## config.mk

```make
export PLATFORM = ihp-sg13g2
export DESIGN_NAME = bcd_counter_n
export DESIGN_NICKNAME = d
export VERILOG_FILES = /design/src/rtl/bcd_counter_n_pkg.sv /design/src/rtl/bcd_counter_n_bcd_digit.sv /design/src/rtl/bcd_counter_n.sv
export SDC_FILE = /design/constraint.sdc
export NUM_CORES = 1
export LEC_CHECK = 0
export BUFFER_PORTS_ARGS = -buffer_cell sg13g2_buf_2
export CORE_ASPECT_RATIO = 0.8
export CORE_MARGIN = 20
export CORE_UTILIZATION = 40
export CTS_BUF_LIST = sg13g2_buf_4
export DETAILED_ROUTE_END_ITERATION = 12
export GPL_TIMING_DRIVEN = 0
export SLEW_MARGIN = 20
export SYNTH_ARGS = -nofsm -noshare
export SYNTH_HDL_FRONTEND = slang
export SYNTH_SLANG_ARGS = --single-unit
```

## constraint.sdc

```tcl
create_clock -name reloj -period 4.3 [get_ports reloj]
set_input_delay 0.645 -clock reloj [delete_from_list [all_inputs] [get_ports reloj]]
set_output_delay 0.645 -clock reloj [all_outputs]
set_load 0.01 [all_outputs]
```

## src/rtl/bcd_counter_n_pkg.sv

```systemverilog
// bcd_counter_n_pkg: shared BCD constants and bound-mode encoding for the N-digit BCD counter
package bcd_counter_n_pkg;
    localparam logic [3:0] BCD_MAX  = 4'd9;
    localparam logic [3:0] BCD_ZERO = 4'd0;
    typedef enum logic {
        MODE_WRAP = 1'b0,
        MODE_SAT  = 1'b1
    } mode_e;
endpackage

```

## src/rtl/bcd_counter_n_bcd_digit.sv

```systemverilog
// bcd_digit: one BCD digit slice of the ripple increment/decrement chain
//   cin_i   in  1  step request from the lower digit (1 into digit 0)
//   up_i    in  1  1: increment, 0: decrement
//   value_i in  4  current digit value (valid BCD)
//   next_o  out 4  stepped digit value
//   cout_o  out 1  carry (up) or borrow (down) into the next digit
module bcd_digit
    import bcd_counter_n_pkg::*;
(
    input  logic       cin_i,
    input  logic       up_i,
    input  logic [3:0] value_i,
    output logic [3:0] next_o,
    output logic       cout_o
);
    logic at_edge;
    assign at_edge = up_i ? (value_i == BCD_MAX) : (value_i == BCD_ZERO);
    assign cout_o  = cin_i & at_edge;
    assign next_o  = !cin_i ? value_i :
                     at_edge ? (up_i ? BCD_ZERO : BCD_MAX) :
                     up_i ? value_i + 4'd1 : value_i - 4'd1;
endmodule

```

## src/rtl/bcd_counter_n.sv

```systemverilog
// bcd_counter_n: N-digit up/down BCD counter with load, run-time upper limit and wrap/saturate
//   reloj      in  1          count clock, rising edge
//   reseteador in  1          asynchronous active-high reset
//   en         in  1          count enable
//   up         in  1          1: increment, 0: decrement
//   load       in  1          synchronous load of load_val (beats en)
//   load_val   in  4*DIGITS   packed BCD load value
//   limite     in  4*DIGITS   packed BCD inclusive upper bound
//   cuenta     out 4*DIGITS   registered count
//   carry      out 1          one-cycle bound event
//   err        out 1          one-cycle rejected-load pulse
module bcd_counter_n
    import bcd_counter_n_pkg::*;
#(
    parameter int DIGITS   = 4,
    parameter bit SATURATE = 1'b0
) (
    input  logic                  reloj,
    input  logic                  reseteador,
    input  logic                  en,
    input  logic                  up,
    input  logic                  load,
    input  logic [4*DIGITS-1:0]   load_val,
    input  logic [4*DIGITS-1:0]   limite,
    output logic [4*DIGITS-1:0]   cuenta,
    output logic                  carry,
    output logic                  err
);
    localparam int    W    = 4*DIGITS;
    localparam mode_e MODE = SATURATE ? MODE_SAT : MODE_WRAP;

    logic [W-1:0]   cuenta_q, cuenta_d, lim, stepped;
    logic           carry_q, carry_d, err_q, err_d, lim_ok, lv_ok;
    logic [DIGITS:0] c;

    always_comb begin
        lim_ok = 1'b1;
        lv_ok  = 1'b1;
        for (int k = 0; k < DIGITS; k++) begin
            lim_ok = lim_ok & (limite[4*k +: 4] <= BCD_MAX);
            lv_ok  = lv_ok & (load_val[4*k +: 4] <= BCD_MAX);
        end
    end

    // A malformed limit falls back to the full range rather than a garbage bound.
    assign lim  = lim_ok ? limite : {DIGITS{BCD_MAX}};
    assign c[0] = 1'b1;

    for (genvar g = 0; g < DIGITS; g++) begin : g_dig
        bcd_digit u_dig (
            .cin_i   (c[g]),
            .up_i    (up),
            .value_i (cuenta_q[4*g +: 4]),
            .next_o  (stepped[4*g +: 4]),
            .cout_o  (c[g+1])
        );
    end

    // In down mode the borrow leaves the top digit only when every digit is zero,
    // so c[DIGITS] doubles as the zero detect.
    always_comb begin
        cuenta_d = cuenta_q;
        carry_d  = 1'b0;
        err_d    = 1'b0;
        if (load) begin
            err_d    = !lv_ok;
            cuenta_d = !lv_ok ? cuenta_q : (load_val > lim) ? lim : load_val;
        end else if (en && up) begin
            carry_d  = cuenta_q >= lim;
            cuenta_d = !carry_d ? stepped : (MODE == MODE_SAT) ? cuenta_q : '0;
        end else if (en) begin
            carry_d  = c[DIGITS];
            cuenta_d = carry_d ? ((MODE == MODE_SAT) ? cuenta_q : lim) :
                       (cuenta_q > lim) ? lim : stepped;
        end
    end

    always_ff @(posedge reloj or posedge reseteador) begin
        if (reseteador) begin
            cuenta_q <= '0;
            carry_q  <= 1'b0;
            err_q    <= 1'b0;
        end else begin
            cuenta_q <= cuenta_d;
            carry_q  <= carry_d;
            err_q    <= err_d;
        end
    end

    assign cuenta = cuenta_q;
    assign carry  = carry_q;
    assign err    = err_q;
endmodule

```

==> impl_metrics.py, run 1 <==
metrics = {
    "clocking": {
        "htreeDepth": 2,
        "post_cts_resized": 0,
        "holdBufCountCts": 0,
        "path_clk_slew_ns": 0.04,
        "cts.sinks": 18,
        "root_buffer": "buf_4",
        "cts_setup_buffers": 0,
        "tritoncts": "done",
        "cts_buffers": 5,
        "cts_buffer_depth": 2,
        "clock_latency_ns": 0.19,
    },
    "sta": {
        "whs_ns": 0.509,
        "rsz0062_at_grt": "false",
        "relSlewSlack_pct": 82.7,
        "worst_pin_slew_ns": 0.433,
        "finClkSkew_ns": 0.00419,
        "setup_viol": 0,
        "hold_viol_final": 0,
        "fin_crit_sh_pct": 76.9,
        "fmax_ghz": 0.303,
        "fin_setup_tns_ns": 0,
        "post-route-min-period_ns": 3.30,
        "drv_fanout": 0,
        "slew_viol_final": 0,
        "worst_slack_ns": 0.995,
    },
    "setup_path": {
        "cp_cell_sequence": "buf_8, buf_1, o21ai_1, buf_2, and4_1, buf_4, buf_1, nand3_1, a221oi_1, nand4_1, nor4_1, a21o_1, buf_4, buf_1, buf_4, buf_1, a22oi_1, o21ai_1",
        "cp_max_fo": 8,
        "cp.required_ns": 4.35,
        "crit_buf_inv": 9,
        "cp-start-kind": "primary input",
        "cp_slowest_cell": "a221oi_1",
        "arrival_ns": 3.36,
        "crit_family": "buffers and inverters",
        "worstSetupPathType": "primary input to flop",
        "end_kind": "flop",
        "crit_path_frequent_cell": "buf_1",
        "max_stage_delay_ns": 0.21,
    },
    "logic_synthesis": {
        "synth_top_cell_area_share_pct": 14.9,
        "ys_seq_area_share_pct": 14.9,
        "synth_mux_area_share_pct": 5.21,
        "yosys_warnings": 1,
        "synthDistinctLibCells": 32,
        "synth_flop_cell": "dfrbpq_1",
        "synth_seq_cells": 18,
        "syn-num-nets": 565,
        "synth_comb_area_leader": "simple AND/OR/NAND/NOR gates",
        "synth_top_area_cell": "dfrbpq_1",
        "synth_most_common_cell": "o21ai_1",
        "synthTopCellsByArea": "dfrbpq_1 (15%), o21ai_1 (11%), nor2_1 (6.4%), a22oi_1 (6.2%), a21oi_1 (5.2%)",
        "synth.top_cells.by_count": "o21ai_1 (73), nor2_1 (52), a21oi_1 (34), a22oi_1 (34), buf_1 (33)",
        "synth.avg_cell_area_sq_um": 11.2,
        "synthXorXnorAreaFrac_pct": 3.19,
        "synthSimpleGateAreaFrac_pct": 35.0,
        "syn_inst": 528,
        "synth_compound_area_share_pct": 28.5,
        "syn_area_sq_mm": 0.00592,
    },
    "die": {
        "die_w_um": 176,
        "core_area_sq_mm": 0.0143,
        "die_area_sq_mm": 0.0262,
        "tapcell.inserted": 0,
        "rows": 28,
        "io_pins": 55,
        "floorplan.initialDensity_pct": 41.3,
        "die_h_um": 149,
    },
    "grt": {
        "grt_usage_pct": 8.89,
        "grt_overflow": 0,
        "grt_pass1_vias": 4205,
        "grt_max_degree": 9,
        "grt_pass1_wl_um": 27000,
        "antenna_found_initial": 0,
    },
    "routing": {
        "drc_errors": 0,
        "firstDrtPassIters": 5,
        "initialDrtViolationCount": 403,
        "antenna_left": 0,
        "avgRoutedWirePerCell_um": 28.6,
        "wl_um": 17500,
        "num_vias": 4221,
        "vias_per_cell": 6.90,
    },
    "power": {
        "internal_power_uw": 572,
        "seqPwrFrac_pct": 30.7,
        "p_sw_uw": 430,
        "peakVddDrop_mv": 1.78,
        "power_density_mw_per_mm2": 151,
        "switching_share_pct": 42.9,
        "clkPwrFrac_pct": 8.7,
        "p_comb_share_pct": 60.6,
        "p_leak_uw": 0.502,
    },
    "final_layout": {
        "drive_gt1_share_pct": 12.1,
        "final_util_pct": 46.3,
        "nNetsFinal": 649,
        "syn_to_final_growth_pct": 12.1,
        "antenna_cells": 0,
    },
    "worst_hold_path": {
        "hp-class": "flop to flop",
    },
    "outcome": {
        "status": "finished, final reports clean",
    },
    "place": {
        "port_buffers": 40,
        "routabilityCongestion": 0.517,
        "dp_hpwl_um": 14400,
        "post-place-ws_ns": 0.854,
    },
    "job": {
        "max_cap_violations": 0,
    },
}
## cell usage in the layout, fill, tap and decap left out, types with 13 or more instances in the layout
cell | synthesis | routed
nand2_1 | 27 | 27
nor4_1 | 13 | 13
nand3_1 | 15 | 15
nor3_1 | 25 | 25
nor2b_1 | 14 | 14
buf_2 | 12 | 52
buf_1 | 33 | 70
mux2_1 | 17 | 17
o21ai_1 | 73 | 73
nor2_1 | 52 | 52
dfrbpq_1 | 18 | 18
a221oi_1 | 17 | 17
inv_1 | 32 | 34
and2_1 | 19 | 19
nand2b_1 | 17 | 17
a22oi_1 | 34 | 34
buf_4 | 8 | 13
a21oi_1 | 34 | 34
## area by class of cell
cell class                      instances  area, sq um
Inverter                               32          174
Fill cell                             932         7690
Buffer                                 58          604
Sequential cell                        18          882
Clock inverter                          2         10.9
Multi-Input combinational cell        420         4260
Clock buffer                            5         72.6
Timing Repair Buffer                   77          631
## path summary, 6_finish.rpt
kind	slack, ns	cells after the start	from	endpoint
max	1.0	18	limite[2]	cuenta[8]
min	0.51	3	cuenta[0]	cuenta[0]
max reg2reg	1.78	15	cuenta[6]	cuenta[8]
min reg2reg	0.51	3	cuenta[0]	cuenta[0]
max in group asynchronous	3.25	3	reseteador	cuenta[4]
min in group asynchronous	0.73	2	reseteador	cuenta[9]
## registers in the layout, indices dropped and copies added (netlist names)
| name | count |
|---|---|
| carry | 1 |
| cuenta | 16 |
| err | 1 |
## kinds of logic after synthesis
| family | Yosys count |
|---|---|
| AND/OR/NAND/NOR | 224 |
| AO/OA/AOI/OAI | 166 |
| buffers and inverters | 90 |
| flip-flops | 18 |
| multiplexers | 17 |
| XOR/XNOR | 13 |
## worst min-delay path, cell delays in order (launching register included)
cell      delay [ns]
dfrbpq_1        0.18
buf_2           0.12
inv_1           0.09
a22oi_1         0.08
## through the flow
step	power, uW	instance area (sq um)	instances
6_report	1000	6630	612
5_1_grt	1070	6630	612
4_1_cts	994	6630	612
3_5_place_dp	904	6550	605
3_3_place_gp	864	6280	568
2_1_floorplan	714	5920	528
## power groups by stage
stage | clock network, uW | logic [uW] | registers, uW
after CTS | 89.3 | 596 | 309
after global placement | 0 | 554 | 310
after floorplan | 0 | 396 | 318
after global routing | 98.1 | 662 | 313
final | 87.0 | 607 | 308
after detailed placement | 0 | 593 | 311
## layer usage
| layer | vias to the layer above | track usage (%) | part of all wire (%) | routed length [um] |
|---|---|---|---|---|
| Metal4 | 12 | 0.265 | 6.2 | 1090 |
| Metal5 | - | 0 | 0.72 | 126 |
| Metal2 | 1930 | 19.6 | 44 | 7710 |
| Metal1 | 2071 | - | - | - |
| Metal3 | 208 | 16.1 | 49 | 8560 |
No activity file was read; power rests on OpenSTA's default activity.
==> run 2, diff against run 1 <==
==> constraint.sdc (replaced) <==
create_clock -name reloj -period 2.9 [get_ports reloj]
set_input_delay 0.435 -clock reloj [delete_from_list [all_inputs] [get_ports reloj]]
set_output_delay 0.435 -clock reloj [all_outputs]
set_load 0.01 [all_outputs]
==> run 2 against run 1 <==
- combinational power rose by 51%
- critical path type unchanged
- largest power group unchanged
- worst hold slack got worse by 0.059 ns
- routed wire length rose by 0.47%
- sequential power rose by 48%
- sequential share of layout area fell by 0.11 points
- clock skew fell by 0.00094 ns
- non-clock buffer count rose by 4
- power rose by 50%
- register-to-register slack got worse by 1.3 ns
==> impl_metrics.py, run 2 (synthesis results as in run 1) <==
metrics = {
    "outcome": {
        "status": "finished, final reports clean",
    },
    "place": {
        "dp_hpwl_um": 14400,
        "routabilityCongestion": 0.517,
        "port_buffers": 40,
    },
    "power": {
        "p_leak_uw": 0.500,
        "seqPwrFrac_pct": 30.4,
        "switching_share_pct": 42.9,
        "p_comb_share_pct": 61.0,
        "power_density_mw_per_mm2": 224,
        "internal_power_uw": 856,
        "p_sw_uw": 644,
        "clkPwrFrac_pct": 8.6,
        "peakVddDrop_mv": 2.58,
        "total_power_uw": 1500,
    },
    "final_layout": {
        "final_util_pct": 46.7,
        "antenna_cells": 0,
        "syn_to_final_growth_pct": 13.0,
        "drive_gt1_share_pct": 13.5,
        "largest_register_ffs": 16,
        "nNetsFinal": 653,
        "layout_commonest_cell": "o21ai_1",
        "final_cell_mix": "o21ai_1 (73), buf_1 (66), buf_2 (59)",
    },
    "grt": {
        "grt_pass1_wl_um": 27000,
        "grt_pass1_vias": 4210,
        "grt_usage_pct": 8.90,
        "antenna_found_initial": 0,
        "grt_max_degree": 9,
        "grt_overflow": 0,
    },
    "clocking": {
        "cts_buffers": 5,
        "cts_buffer_depth": 2,
        "htreeDepth": 2,
        "cts.sinks": 18,
        "tritoncts": "done",
        "clock_latency_ns": 0.19,
        "holdBufCountCts": 0,
        "root_buffer": "buf_4",
        "path_clk_slew_ns": 0.04,
    },
    "setup_path": {
        "cp_max_fo": 8,
        "worstSetupPathType": "primary input to flop",
        "cp-start-kind": "primary input",
        "cp.required_ns": 2.95,
        "arrival_ns": 2.87,
        "end_kind": "flop",
    },
    "routing": {
        "avgRoutedWirePerCell_um": 28.5,
        "drc_errors": 0,
        "top_layer_used": "Metal5",
        "antenna_left": 0,
        "firstDrtPassIters": 5,
        "route.metal4.wl_um": 1120,
        "initialDrtViolationCount": 359,
        "wl_um": 17600,
        "metal2_length_um": 7700,
        "num_vias": 4282,
        "wl_metal3_um": 8700,
        "vias_per_cell": 6.95,
    },
    "job": {
        "max_cap_violations": 0,
    },
    "die": {
        "die_area_sq_mm": 0.0262,
        "tapcell.inserted": 0,
        "die_w_um": 176,
        "core_area_sq_mm": 0.0143,
        "die_h_um": 149,
        "floorplan.initialDensity_pct": 41.3,
        "io_pins": 55,
        "rows": 28,
    },
    "sta": {
        "fin_crit_sh_pct": 97.2,
        "post-route-min-period_ns": 2.82,
        "fmax_ghz": 0.355,
        "setup_viol": 0,
        "relSlewSlack_pct": 81.9,
        "finClkSkew_ns": 0.00325,
        "hold_viol_final": 0,
        "fin_setup_tns_ns": 0,
        "worst_pin_slew_ns": 0.455,
        "slew_viol_final": 0,
        "drv_fanout": 0,
    },
    "worst_hold_path": {
        "hp-class": "primary input to flop",
    },
}
==> run 2: worst max-delay path, stage by stage <==
cell,delay [ns]
buf_2,0.08
buf_1,0.16
o21ai_1,0.08
buf_4,0.14
and4_1,0.19
buf_8,0.10
buf_2,0.12
nand3_1,0.10
a221oi_1,0.24
nand4_1,0.25
nor4_1,0.17
a21o_1,0.11
buf_4,0.09
buf_2,0.13
buf_4,0.13
buf_2,0.14
a22oi_1,0.08
o21ai_1,0.12
==> run 2: cell type report <==
cell class	count	area, sq um
Buffer	58	604
Clock buffer	5	72.6
Clock inverter	2	10.9
Fill cell	928	7640
Inverter	32	174
Multi-Input combinational cell	420	4260
Sequential cell	18	882
Timing Repair Buffer	81	680
==> run 2: path summary, 6_finish.rpt <==
path / startpoint / end / cells past startpoint / slack (ns)
hold reg to reg: cuenta[0] / cuenta[0] / 3 / 0.51
hold / removal: limite[1] / cuenta[1] / 3 / 0.45
max in group asynchronous: reseteador / cuenta[4] / 3 / 2.07
setup reg to reg: cuenta[6] / cuenta[8] / 15 / 0.47
setup / recovery: limite[7] / cuenta[8] / 18 / 0.08
min in group asynchronous: reseteador / cuenta[9] / 2 / 0.52
==> run 2: power by group through the flow <==
stage | combinational, uW | clock (uW) | sequential, uW
after global placement | 822 | 0 | 460
after detailed placement | 879 | 0 | 461
after CTS | 885 | 132 | 457
final | 915 | 129 | 457
after floorplan | 587 | 0 | 472
after global routing | 993 | 145 | 464
==> run 2: timing repair <==
action,in CTS,in global routing
pin swaps,0,6
resized for setup,4,6
setup buffers,0,4
setup endpoints to repair,11,14
==> run 2: routing by layer <==
layer | GRT usage (%) | vias to the layer above
Metal3 | 16.1 | 240
Metal4 | 0.265 | 7
Metal5 | 0 | -
Metal2 | 19.7 | 1961
Metal1 | - | 2074
==> run 2: per-stage QoR <==
stage | instances | area [sq um] | hold WS, ns | setup slack (ns)
after floorplan | 528 | 5920 | 0.425 | 0.704
after global placement | 568 | 6280 | 0.442 | 0.273
after detailed placement | 605 | 6550 | 0.493 | -0.336
after CTS | 612 | 6640 | 0.448 | 0.00404
after global routing | 616 | 6690 | 0.452 | -0.0369
final | 616 | 6690 | 0.450 | 0.0801
